File: src/rtl/mem_stage_lsu.sv
// rtl/mem_stage_lsu.sv - MEM-stage load/store unit: req/ack data port, load align/extend, upstream stall
// Optional access timeout: define LSU_TIMEOUT_EN.
module mem_stage_lsu #(
    parameter int TIMEOUT_CYCLES = 16
) (
    input  logic        clk,
    input  logic        rst_n,
    input  logic        EX_VALID,
    input  logic [31:0] EX_ALU_RES,
    input  logic [31:0] EX_RS2_DATA,
    input  logic        EX_MEM_RD,
    input  logic        EX_MEM_WR,
    input  logic [1:0]  EX_MEM_SIZE,
    input  logic        EX_MEM_UNSIGNED,
    input  logic [1:0]  EX_RF_D_SEL,
    output logic        DM_REQ,
    output logic        DM_WE,
    output logic [31:0] DM_ADDR,
    output logic [31:0] DM_WDATA,
    output logic [3:0]  DM_BE,
    input  logic [31:0] DM_RDATA,
    input  logic        DM_ACK,
    output logic [31:0] MEM_ALU_RES,
    output logic [31:0] MEM_DM_Q,
    output logic [1:0]  MEM_RF_D_SEL,
    output logic        MEM_VALID,
    output logic        MEM_MISALIGN,
    output logic        MEM_BUS_ERR,
    output logic        MEM_STALL
);

    typedef enum logic {IDLE, ACCESS} state_t;

    state_t      state_q, state_d;
    logic        dm_req_q, dm_req_d;
    logic        dm_we_q, dm_we_d;
    logic [31:0] dm_addr_q, dm_addr_d;
    logic [31:0] dm_wdata_q, dm_wdata_d;
    logic [3:0]  dm_be_q, dm_be_d;
    logic [31:0] alu_res_q, alu_res_d;
    logic [31:0] dm_q_q, dm_q_d;
    logic [1:0]  rf_d_sel_q, rf_d_sel_d;
    logic        valid_q, valid_d;
    logic        misalign_q, misalign_d;
    logic        is_load_q, is_load_d;
    logic [1:0]  ld_size_q, ld_size_d;
    logic        ld_uns_q, ld_uns_d;
    logic [1:0]  ld_off_q, ld_off_d;

`ifdef LSU_TIMEOUT_EN
    localparam int CNT_W = $clog2(TIMEOUT_CYCLES + 1);
    localparam logic [CNT_W-1:0] TMO_LAST = CNT_W'(TIMEOUT_CYCLES - 1);
    logic [CNT_W-1:0] tmo_cnt_q, tmo_cnt_d;
    logic             bus_err_q, bus_err_d;
`endif

    logic [1:0]  ex_off;
    logic        ex_is_mem;
    logic        ex_misaligned;
    logic [3:0]  ex_be;
    logic [31:0] ex_wdata;
    logic [7:0]  ld_byte;
    logic [15:0] ld_half;
    logic [31:0] ld_data;

    always_comb begin
        ex_off        = EX_ALU_RES[1:0];
        ex_is_mem     = EX_MEM_RD | EX_MEM_WR;
        ex_misaligned = ((EX_MEM_SIZE == 2'b01) && ex_off[0]) ||
                        (EX_MEM_SIZE[1] && (ex_off != 2'b00));
        case (EX_MEM_SIZE)
            2'b00:   ex_be = 4'b0001 << ex_off;
            2'b01:   ex_be = ex_off[1] ? 4'b1100 : 4'b0011;
            default: ex_be = 4'b1111;
        endcase
        case (EX_MEM_SIZE)
            2'b00:   ex_wdata = {4{EX_RS2_DATA[7:0]}};
            2'b01:   ex_wdata = {2{EX_RS2_DATA[15:0]}};
            default: ex_wdata = EX_RS2_DATA;
        endcase
    end

    // Lane selection uses the offset captured at issue, not the live EX address.
    always_comb begin
        case (ld_off_q)
            2'b00:   ld_byte = DM_RDATA[7:0];
            2'b01:   ld_byte = DM_RDATA[15:8];
            2'b10:   ld_byte = DM_RDATA[23:16];
            default: ld_byte = DM_RDATA[31:24];
        endcase
        ld_half = ld_off_q[1] ? DM_RDATA[31:16] : DM_RDATA[15:0];
        case (ld_size_q)
            2'b00:   ld_data = ld_uns_q ? {24'h0, ld_byte} : {{24{ld_byte[7]}}, ld_byte};
            2'b01:   ld_data = ld_uns_q ? {16'h0, ld_half} : {{16{ld_half[15]}}, ld_half};
            default: ld_data = DM_RDATA;
        endcase
    end

    always_comb begin
        state_d    = state_q;
        dm_req_d   = dm_req_q;
        dm_we_d    = dm_we_q;
        dm_addr_d  = dm_addr_q;
        dm_wdata_d = dm_wdata_q;
        dm_be_d    = dm_be_q;
        alu_res_d  = alu_res_q;
        dm_q_d     = dm_q_q;
        rf_d_sel_d = rf_d_sel_q;
        valid_d    = valid_q;
        misalign_d = misalign_q;
        is_load_d  = is_load_q;
        ld_size_d  = ld_size_q;
        ld_uns_d   = ld_uns_q;
        ld_off_d   = ld_off_q;
`ifdef LSU_TIMEOUT_EN
        tmo_cnt_d  = tmo_cnt_q;
        bus_err_d  = bus_err_q;
`endif
        case (state_q)
            IDLE: begin
                valid_d    = 1'b0;
                misalign_d = 1'b0;
`ifdef LSU_TIMEOUT_EN
                bus_err_d  = 1'b0;
`endif
                if (EX_VALID) begin
                    alu_res_d  = EX_ALU_RES;
                    rf_d_sel_d = EX_RF_D_SEL;
                    dm_q_d     = 32'h0;
                    if (!ex_is_mem) begin
                        valid_d = 1'b1;
                    end else if (ex_misaligned) begin
                        misalign_d = 1'b1;
                        valid_d    = 1'b1;
                    end else begin
                        dm_req_d   = 1'b1;
                        dm_we_d    = EX_MEM_WR;
                        dm_addr_d  = {EX_ALU_RES[31:2], 2'b00};
                        dm_be_d    = ex_be;
                        dm_wdata_d = ex_wdata;
                        is_load_d  = EX_MEM_RD;
                        ld_size_d  = EX_MEM_SIZE;
                        ld_uns_d   = EX_MEM_UNSIGNED;
                        ld_off_d   = ex_off;
                        state_d    = ACCESS;
`ifdef LSU_TIMEOUT_EN
                        tmo_cnt_d  = '0;
`endif
                    end
                end
            end
            ACCESS: begin
                if (DM_ACK) begin
                    dm_req_d = 1'b0;
                    dm_q_d   = is_load_q ? ld_data : 32'h0;
                    valid_d  = 1'b1;
                    state_d  = IDLE;
`ifdef LSU_TIMEOUT_EN
                end else if (tmo_cnt_q == TMO_LAST) begin
                    dm_req_d  = 1'b0;
                    bus_err_d = 1'b1;
                    dm_q_d    = 32'h0;
                    valid_d   = 1'b1;
                    state_d   = IDLE;
                end else begin
                    tmo_cnt_d = tmo_cnt_q + 1'b1;
`endif
                end
            end
            default: state_d = IDLE;
        endcase
    end

    always_ff @(posedge clk or negedge rst_n) begin
        if (!rst_n) begin
            state_q    <= IDLE;
            dm_req_q   <= 1'b0;
            dm_we_q    <= 1'b0;
            dm_addr_q  <= 32'h0;
            dm_wdata_q <= 32'h0;
            dm_be_q    <= 4'h0;
            alu_res_q  <= 32'h0;
            dm_q_q     <= 32'h0;
            rf_d_sel_q <= 2'b00;
            valid_q    <= 1'b0;
            misalign_q <= 1'b0;
            is_load_q  <= 1'b0;
            ld_size_q  <= 2'b00;
            ld_uns_q   <= 1'b0;
            ld_off_q   <= 2'b00;
`ifdef LSU_TIMEOUT_EN
            tmo_cnt_q  <= '0;
            bus_err_q  <= 1'b0;
`endif
        end else begin
            state_q    <= state_d;
            dm_req_q   <= dm_req_d;
            dm_we_q    <= dm_we_d;
            dm_addr_q  <= dm_addr_d;
            dm_wdata_q <= dm_wdata_d;
            dm_be_q    <= dm_be_d;
            alu_res_q  <= alu_res_d;
            dm_q_q     <= dm_q_d;
            rf_d_sel_q <= rf_d_sel_d;
            valid_q    <= valid_d;
            misalign_q <= misalign_d;
            is_load_q  <= is_load_d;
            ld_size_q  <= ld_size_d;
            ld_uns_q   <= ld_uns_d;
            ld_off_q   <= ld_off_d;
`ifdef LSU_TIMEOUT_EN
            tmo_cnt_q  <= tmo_cnt_d;
            bus_err_q  <= bus_err_d;
`endif
        end
    end

    assign DM_REQ       = dm_req_q;
    assign DM_WE        = dm_we_q;
    assign DM_ADDR      = dm_addr_q;
    assign DM_WDATA     = dm_wdata_q;
    assign DM_BE        = dm_be_q;
    assign MEM_ALU_RES  = alu_res_q;
    assign MEM_DM_Q     = dm_q_q;
    assign MEM_RF_D_SEL = rf_d_sel_q;
    assign MEM_VALID    = valid_q;
    assign MEM_MISALIGN = misalign_q;
    assign MEM_STALL    = (state_q == ACCESS);
`ifdef LSU_TIMEOUT_EN
    assign MEM_BUS_ERR  = bus_err_q;
`else
    assign MEM_BUS_ERR  = 1'b0;
`endif

endmodule

File: config.mk
export PLATFORM = asap7
export DESIGN_NAME = mem_stage_lsu
export DESIGN_NICKNAME = d
export VERILOG_FILES = /design/src/rtl/mem_stage_lsu.sv
export SDC_FILE = /design/constraint.sdc
export NUM_CORES = 1
export LEC_CHECK = 0
export BUFFER_PORTS_ARGS = -buffer_cell BUFx4_ASAP7_75t_R
export CAP_MARGIN = 20
export CORE_UTILIZATION = 58
export CORNER = WC
export DETAILED_ROUTE_END_ITERATION = 12
export PLACE_DENSITY = 0.88
export SLEW_MARGIN = 20
export SYNTH_ARGS = -nofsm -noshare
export SYNTH_HDL_FRONTEND = slang
export SYNTH_SLANG_ARGS = --single-unit
File: constraint.sdc
# times in ps, capacitances in fF
create_clock -name clk -period 964 [get_ports clk]
set_input_delay 96.4 -clock clk [delete_from_list [all_inputs] [get_ports clk]]
set_output_delay 96.4 -clock clk [all_outputs]
set_load 1 [all_outputs]
==> impl_metrics.tcl, run 1 <==
set metrics [dict create \
    status "finished clean" \
    overflow 0 \
    via_per_inst 7.08 \
    max_freq_mhz 1680 \
    finalWirelength_mm 2.70 \
    path_buf_inv 3 \
    yosys.cell_types.count 30 \
    p_int_w 0.000308 \
    hold_path_class "input port to asynchronous set/reset pin" \
    mostFrequentLayoutCells "243 x BUFx4, 152 x INVx1, 143 x DFFASRHQNx1, 143 x TIEHIx1, 82 x AO21x1" \
    fin_crit_sh 0.619 \
    yosysTopAreaCellShare 0.489 \
    reg2reg_depth 7 \
    core_sq_um 186 \
    relSlewSlack 0.271 \
    cp-start-kind "flip-flop" \
    power.density_nw_per_um2 3110 \
    nNetsFinal 1246 \
    rows 50 \
    synth.yosys.warnings 1 \
    synthArstFlopShare 1.00 \
    busiest_layer "M2" \
    fin_tns_setup_ps 0 \
    switching_share 0.319 \
    die_area_sq_um 251 \
    finClkSkew_ps 7.23 \
    finalHoldViolations 0 \
    cts_root_buffer "BUFx4" \
    clock_path_buffers 2 \
    pwr-share-seq 0.355 \
    regToRegStartpoint "MEM_STALL" \
    layout_commonest_cell "BUFx4" \
    clkTransAtPathRegs_ps 24 \
    synth.area.top_cells "DFFASRHQNx1 49%, AO21x1 6.5%, INVx1 6.0%, OA21x2 5.2%, BUFx2 4.3%" \
    n_fill_cell 958 \
    grt_pass1_wl_mm 4.18 \
    reg2reg_to "MEM_DM_Q[24]" \
    drc 0 \
    areaGrowthSynthToFinish_pct 31.6 \
    clock_power_share 0.279 \
    report.final.setup_viol 0 \
    antennaDiodeCount 0 \
    cp_cell_sequence "BUFx2, NAND2x1, OA21x2, BUFx10, BUFx6f, AO222x2, OA21x2" \
    finalCriticalPeriod_ps 597 \
    path_class "flip-flop to flip-flop" \
    rrSetupSlack_ps 367 \
    cts_buffers 17 \
    drtIter0Drc 245 \
    synthCells 794 \
    switchingPower_w 0.000145 \
    vias 8855 \
    worst_setup_path_end_kind "flip-flop" \
    dominantRegCellSynth "DFFASRHQNx1" \
    placed_area_sq_um 140 \
    cpLargestDelayFamily "buffers and inverters" \
    routedWlPerCell_um 2.16 \
    die_h_um 15.8 \
    cts_tree "built" \
    drt_first_pass_iters 4 \
    m4_usage 0.0545 \
    portBuffers 243 \
    crit_required_ps 1055 \
    stdcell_area_sq_um 146 \
    synth_top_area_cell "DFFASRHQNx1" \
    grt_pass1_vias 8306 \
    tightest_slew_ps 233 \
    gp_congestion 0.586 \
    grt.m3_usage 0.263 \
    path_common_cell "OA21x2" \
    die_x_um 15.8 \
    synth-seq-cells 143 \
    syn_area_sq_um 111 \
    hpwl_mm 1.96 \
    drive_above_1_share 0.413 \
    ir_drop_mv 1.54 \
    clock_latency_ps 124 \
    cap_violations 0 \
    slew_violations 0 \
    grt_use_total 0.131 \
    crit_arrival_ps 688 \
    start_util 0.597 \
    grt_max_degree 100 \
    avgSynthCellArea_sq_um 0.140 \
    crit_slowest_cell "DFFASRHQNx1" \
    rsz0062_at_grt "false" \
    cts.sinks 143 \
    cp_slowest_stage_delay_ps 137 \
    grt_util_m2 0.277 \
    ios 247 \
    ys_seq_area_frac 0.489 \
    htreeDepth 4 \
    cp_max_fo 33 \
    detail-route-antenna-nets 0 \
    leakage_nw 1580 \
    power_frac_comb 0.366 \
    cts_resized 0 \
]
## routing by layer
metal / share of wire / wire [um]
M4: 0.15 / 416
M2: 0.30 / 813
M6: 0 / 0
M5: 0.062 / 167
M7: 0 / 0
M3: 0.48 / 1310
## through the flow
stage                     hold WS, ps  total power [W]  worst slack, ps  cells  utilization
after CTS                        10.9         0.000454              373   1245        0.779
after global placement           81.3         0.000325              331   1210        0.748
after floorplan                  68.2         0.000265              571    938            -
final                            11.4         0.000454              367   1251        0.785
after global routing             8.63         0.000468              353   1251        0.785
after detailed placement         84.5         0.000328              377   1214        0.750
## worst max-delay path by stage
stage	start	end	cells after the start
after floorplan	EX_VALID	DM_WDATA[29]	7
after global routing	MEM_STALL	MEM_DM_Q[24]	7
final	MEM_STALL	MEM_DM_Q[24]	7
after global placement	EX_MEM_SIZE[1]	DM_WDATA[13]	6
after CTS	MEM_STALL	MEM_DM_Q[29]	5
after detailed placement	EX_MEM_SIZE[1]	DM_ADDR[3]	6
## worst reg2reg max path, stage by stage (launching register included)
cell and delay (ps):
DFFASRHQNx1 137, BUFx2 111, NAND2x1 63, OA21x2 73, BUFx10 62, BUFx6f 45, AO222x2 40, OA21x2 34
## Yosys cell counts (2+ instances only)
master / instances
BUFx3: 5
OR2x2: 16
AO32x1: 14
AND4x1: 4
NOR2x1: 3
OAI21x1: 2
NAND2x1: 28
INVx1: 153
OR3x1: 10
BUFx2: 65
AO211x2: 2
DFFASRHQNx1: 143
AO22x1: 22
AO221x1: 13
AND3x1: 38
OA211x2: 18
BUFx6f: 3
AO21x2: 26
AO21x1: 82
BUFx12f: 3
AO222x2: 21
OA21x2: 56
AND2x2: 44
AOI21x1: 17
## cell families (layout without fill, tap and decap cells)
| logic type | count (synthesis) | count (layout) | synth area share |
|---|---|---|---|
| AND/OR/NAND/NOR | 144 | 144 | 0.114 |
| flip-flops | 143 | 143 | 0.489 |
| buffers and inverters | 230 | 443 | 0.119 |
| AO/OA/AOI/OAI | 275 | 275 | 0.278 |
| other | 2 | 146 | 0.000789 |
## sequential cells by signal, summed over array words and instances (netlist names)
register / flops
MEM_DM_Q: 32
ld_size_q: 2
ld_off_q: 2
DM_WDATA: 32
MEM_VALID: 1
DM_BE: 4
DM_WE: 1
MEM_MISALIGN: 1
MEM_ALU_RES: 32
ld_uns_q: 1
is_load_q: 1
DM_REQ: 1
DM_ADDR: 30
MEM_STALL: 1
MEM_RF_D_SEL: 2
## cell type report
class	instances	area, sq um	share of cell area
clock buffer	18	3.57	0.0245
clock inverter	13	1.72	0.0118
inverter	154	6.77	0.0464
multi-input combinational	419	43.5	0.298
sequential	143	54.2	0.371
tap	100	2.92	0.0200
tie	146	6.39	0.0438
timing repair buffer	258	26.9	0.184
## what timing repair did
| action | in CTS | in global routing |
|---|---|---|
| hold buffers | 0 | 2 |
| setup endpoints to repair | 0 | 0 |
| setup buffers | 0 | 0 |
| endpoints found under the hold margin | 0 | 24 |
## power by group through the flow
stage / clock network [W] / registers (W) / logic, W
floorplan: 0 / 0.000159 / 0.000106
global placement: 0 / 0.000163 / 0.000162
detailed placement: 0 / 0.000164 / 0.000164
CTS: 0.000128 / 0.000161 / 0.000165
global route: 0.000132 / 0.000163 / 0.000174
finish: 0.000127 / 0.000161 / 0.000166
Note: power is estimated with default switching activity, not from simulation.
==> run 2, diff against run 1 <==
CORE_UTILIZATION = 49   (was 58)
PLACE_DENSITY = 0.79   (was 0.88)
clock period = 540 ps   (was 964 ps; I/O delays follow)
==> run 2 against run 1 <==
Cell count grew 8.6%. Register-to-register slack worse by 320 ps. First-iteration DRC count is 16% higher. Fmax grew 21%. Utilization is 9.6 points lower. Worst hold slack worse by 4.1 ps. Sequential cell count unchanged. Final area is 5.3% higher. Die area is 16% higher. Non-clock buffer count rose by 96. Setup slack got worse by 320 ps. Clock-buffer cell count grew 2. Critical path type unchanged. Highest routed layer unchanged.
==> impl_metrics.tcl, run 2 (synthesized netlist as in run 1, its figures left out) <==
set metrics [dict create \
    drc 0 \
    stdcell_count 1358 \
    grt_max_degree 63 \
    place_ws_ps 58.8 \
    die_h_um 17.0 \
    tightest_slew_ps 219 \
    ios 247 \
    ir_drop_mv 2.36 \
    clock_path_buffers 2 \
    cp-start-kind "flip-flop" \
    crit_slowest_cell "DFFASRHQNx1" \
    core_sq_um 223 \
    clock_latency_ps 123 \
    drt_first_pass_iters 4 \
    cts_tree "built" \
    cp_max_fo 24 \
    power.density_nw_per_um2 5440 \
    fin_tns_setup_ps 0 \
    worst_setup_path_end_kind "flip-flop" \
    mostFrequentLayoutCells "243 x BUFx4, 152 x INVx1, 143 x DFFASRHQNx1, 143 x TIEHIx1, 104 x BUFx2" \
    grt_pass1_vias 8445 \
    fin_crit_sh 0.914 \
    routedWlPerCell_um 2.11 \
    rsz0062_at_grt "false" \
    cts.sinks 143 \
    areaGrowthSynthToFinish_pct 38.6 \
    drive_above_1_share 0.458 \
    finalHoldViolations 0 \
    nNetsFinal 1342 \
    detail-route-antenna-nets 0 \
    die_x_um 17.0 \
    finalCriticalPeriod_ps 494 \
    path_class "flip-flop to flip-flop" \
    cts_buffers 17 \
    place_inst 1237 \
    layout_commonest_cell "BUFx4" \
    grt_pass1_wl_mm 4.38 \
    status "finished clean" \
    rrSetupSlack_ps 46 \
    slew_violations 0 \
    leakage_nw 1670 \
    portBuffers 243 \
    drtIter0Drc 284 \
    die_area_sq_um 290 \
    max_freq_mhz 2030 \
    finClkSkew_ps 7.64 \
    grt_use_total 0.120 \
    crit_arrival_ps 586 \
    cap_violations 0 \
    cp_cell_sequence "BUFx2, OA21x2, BUFx2, AO222x2, OA21x2" \
    htreeDepth 4 \
    overflow 0 \
    via_per_inst 6.85 \
    finalWirelength_mm 2.87 \
    cts_root_buffer "BUFx4" \
    start_util 0.498 \
    hold_path_class "input port to asynchronous set/reset pin" \
    vias 9301 \
    fin_util 0.689 \
    hpwl_mm 2.05 \
    cp_slowest_stage_delay_ps 112 \
    relSlewSlack 0.315 \
    crit_required_ps 633 \
    rows 55 \
    clkTransAtPathRegs_ps 26 \
    gp_congestion 0.574 \
    antennaDiodeCount 0 \
    fin_ws_ps 46.3 \
    report.final.setup_viol 0 \
]
-- run 2: worst paths after layout --
| check | from | endpoint | cells after the start |
|---|---|---|---|
| min | rst_n | MEM_ALU_RES[15] | 4 |
| max | MEM_STALL | MEM_DM_Q[16] | 5 |
| min in group clk | DM_RDATA[5] | MEM_DM_Q[5] | 3 |
| min reg2reg | MEM_MISALIGN | MEM_MISALIGN | 1 |
| max in group asynchronous | rst_n | DM_WDATA[16] | 4 |
| max reg2reg | MEM_STALL | MEM_DM_Q[16] | 5 |
-- run 2: worst max-delay path, delay by kind of cell, from the launching register on --
family                 cells  cell delay (ps)
buffers and inverters      2              164
flip-flops                 1              112
AO/OA/AOI/OAI              3              177
-- run 2: repair_timing --
item / 4_1_cts / 5_1_grt
endpoints found under the setup margin: 0 / 0
setup buffers: 0 / 0
hold endpoints to repair: 158 / 6
hold buffers: 83 / 6
-- run 2: layout make-up --
cell class,count,area (sq um)
fill,1106,69.2
sequential,143,54.2
multi-input combinational,419,43.5
timing repair buffer,354,33.3
inverter,154,6.77
tie,146,6.39
clock buffer,20,3.95
tap,110,3.21
clock inverter,12,2.41
-- run 2: through the flow --
| step | area (sq um) | hold slack (ps) | power, W |
|---|---|---|---|
| 6_report | 154 | 7.27 | 0.000837 |
| 3_5_place_dp | 141 | 79.9 | 0.000587 |
| 3_3_place_gp | 141 | 80.4 | 0.000585 |
| 2_1_floorplan | 117 | 25.8 | 0.000472 |
| 4_1_cts | 153 | 0.253 | 0.000838 |
| 5_1_grt | 154 | 0.0396 | 0.000864 |
-- run 2: where the power goes --
group          leakage (nW)  internal (W)  switching, W
clock                   105      0.000132      0.000111
sequential              326      0.000263     0.0000214
combinational          1240      0.000173      0.000135
total                  1670      0.000568      0.000267
-- run 2: per-layer routing --
layer	part of all wire	wire, um	GRT usage	vias to the layer above
M7	0	0	0	-
M6	0	0	0	0
M5	0.045	129	0.0350	0
M4	0.14	403	0.0444	154
M3	0.48	1390	0.240	802
M2	0.33	948	0.271	4953
M1	-	-	-	3392
==> run 3, diff against run 2 <==
PLACE_DENSITY = 0.76   (was 0.79)
==> run 3 against run 2 <==
Sequential cell count is the same. First-iteration DRC count decreased by 6.3%. Worst hold slack worse by 0.61 ps. Clock skew rose by 1.1 ps. Sequential power hardly changed. Fmax is 6.1% higher. Cell count up 0.15%. Critical path type unchanged.
==> impl_metrics.tcl, run 3 (synthesized netlist as in run 1, its figures left out) <==
set metrics [dict create \
    cp_slowest_stage_delay_ps 118 \
    grt_use_total 0.119 \
    n_fill_cell 1173 \
    htreeDepth 4 \
    finalWirelength_mm 2.85 \
    rrSetupSlack_ps 75 \
    status "finished clean" \
    ir_drop_mv 2.10 \
    regToRegStartpoint "ld_off_q[1]" \
    hold_path_depth 4 \
    detail-route-antenna-nets 0 \
    grt_pass1_wl_mm 4.39 \
    hold_path_class "input port to flip-flop" \
    slew_violations 0 \
    rsz0062_at_grt "false" \
    drc 0 \
    grt_max_degree 58 \
    wl_m4_um 372 \
    antennaDiodeCount 0 \
    cts_tree "built" \
    seq_area_sq_um 54.2 \
    leakage_nw 1670 \
    drt_first_pass_iters 4 \
    finalCriticalPeriod_ps 465 \
    reg2reg_depth 4 \
    nNetsFinal 1344 \
    via_per_inst 6.89 \
    portBuffers 243 \
    multiInputGateArea_sq_um 43.5 \
    finalHoldViolations 0 \
    crit_slowest_cell "DFFASRHQNx1" \
    crit_arrival_ps 557 \
    areaGrowthSynthToFinish_pct 38.2 \
    path_class "flip-flop to flip-flop" \
    die_area_sq_um 290 \
    crit_required_ps 632 \
    cp_cell_sequence "INVx1, AO211x2, AND3x1, OA21x2" \
    die_x_um 17.0 \
    drtIter0Drc 266 \
    vias 9376 \
    worstHoldEndpoint "MEM_STALL" \
    path_buf_inv 1 \
    stdcell_count 1360 \
    gp_congestion 0.576 \
    routedWlPerCell_um 2.10 \
    mostFrequentLayoutCells "243 x BUFx4, 152 x INVx1, 143 x DFFASRHQNx1, 143 x TIEHIx1, 105 x BUFx2" \
    cpLargestDelayFamily "compound AO/OA/AOI/OAI gates" \
    cp_max_fo 17 \
    core_sq_um 223 \
    cts.sinks 143 \
    die_h_um 17.0 \
    layout_commonest_cell "BUFx4" \
    rows 55 \
    fin_util 0.687 \
    p_total_w 0.000826 \
    cts_buffers 17 \
    clkTransAtPathRegs_ps 24 \
    fin_crit_sh 0.861 \
    overflow 0 \
    clock_latency_ps 125 \
    cp-start-kind "flip-flop" \
    relSlewSlack 0.307 \
    place_inst 1234 \
    start_util 0.498 \
    max_freq_mhz 2150 \
    worst_setup_path_end_kind "flip-flop" \
    hpwl_mm 2.05 \
    cts_root_buffer "BUFx4" \
    reg2reg_to "MEM_DM_Q[27]" \
    hold_start "DM_ACK" \
    fin_ws_ps 74.8 \
    drive_above_1_share 0.459 \
    wl_m3_mm 1.38 \
    cap_violations 0 \
    power.density_nw_per_um2 5390 \
    clock_path_buffers 2 \
    place_ws_ps 84.3 \
    ios 247 \
    tightest_slew_ps 222 \
    grt_pass1_vias 8617 \
    report.final.setup_viol 0 \
    finClkSkew_ps 8.71 \
    fin_tns_setup_ps 0 \
    m2Wirelength_um 959 \
]
run 3: cell count changes in the layout (fill, tap and decap cells not counted):
| cell | delta |
|---|---|
| CKINVDCx6p67 | -1 |
| BUFx2 | +1 |
| CKINVDCx5p33 | -1 |
| BUFx10 | -1 |
| INVx4 | -2 |
| BUFx6f | +1 |
| BUFx8 | -1 |
| INVx5 | +1 |
| INVx6 | +2 |
| INVx3 | +3 |
run 3: timing repair:
item                       CTS  global route
setup buffers                0             0
hold endpoints to repair   154             8
hold buffers                87             7
setup endpoints to repair    0             0
run 3: cell type report:
cell class,instances,area share
flip-flops and latches,143,0.354
multi-input cells,419,0.284
repair buffers,356,0.219
inverters,154,0.0441
tie cells,146,0.0417
clock buffers,18,0.0233
well taps,110,0.0209
clock inverters,14,0.0138
run 3: where the power goes:
part           internal, W  leakage [nW]  switching (W)
clock             0.000122          99.6       0.000112
combinational     0.000173          1240       0.000133
sequential        0.000263           326      0.0000221
total             0.000558          1670       0.000267
run 3: routing by layer:
metal,global-route usage,vias to the layer above,share of wire
M3,0.237,807,0.48
M6,0,0,0
M7,0,-,0
M2,0.268,5009,0.34
M4,0.0437,164,0.13
M1,-,3396,-
M5,0.0373,0,0.049
run 3: worst max path at each step:
stage               slack [ps]  depth (start not counted)            from            to
floorplan                  152                          6       MEM_STALL  DM_WDATA[29]
global placement            85                          6  EX_MEM_SIZE[0]   DM_ADDR[14]
detailed placement          84                          6  EX_MEM_SIZE[0]   DM_ADDR[15]
CTS                         81                          5       MEM_STALL    DM_ADDR[2]
global route                60                          5       MEM_STALL    DM_ADDR[2]
finish                      75                          4     ld_off_q[1]  MEM_DM_Q[27]
run 3: per-stage QoR:
step | cell area (sq um) | hold WS [ps]
floorplan | 117 | 25.8
global placement | 141 | 71.8
detailed placement | 141 | 69.7
CTS | 153 | 1.35
global route | 153 | 1.02
finish | 153 | 6.66
run 3: worst register-to-register path: cells and delay by family (launching register included):
kind            cells  stage delay [ps]
compound gates      2              135
flops               1              118
simple gates        1              113
buf+inv             1               66
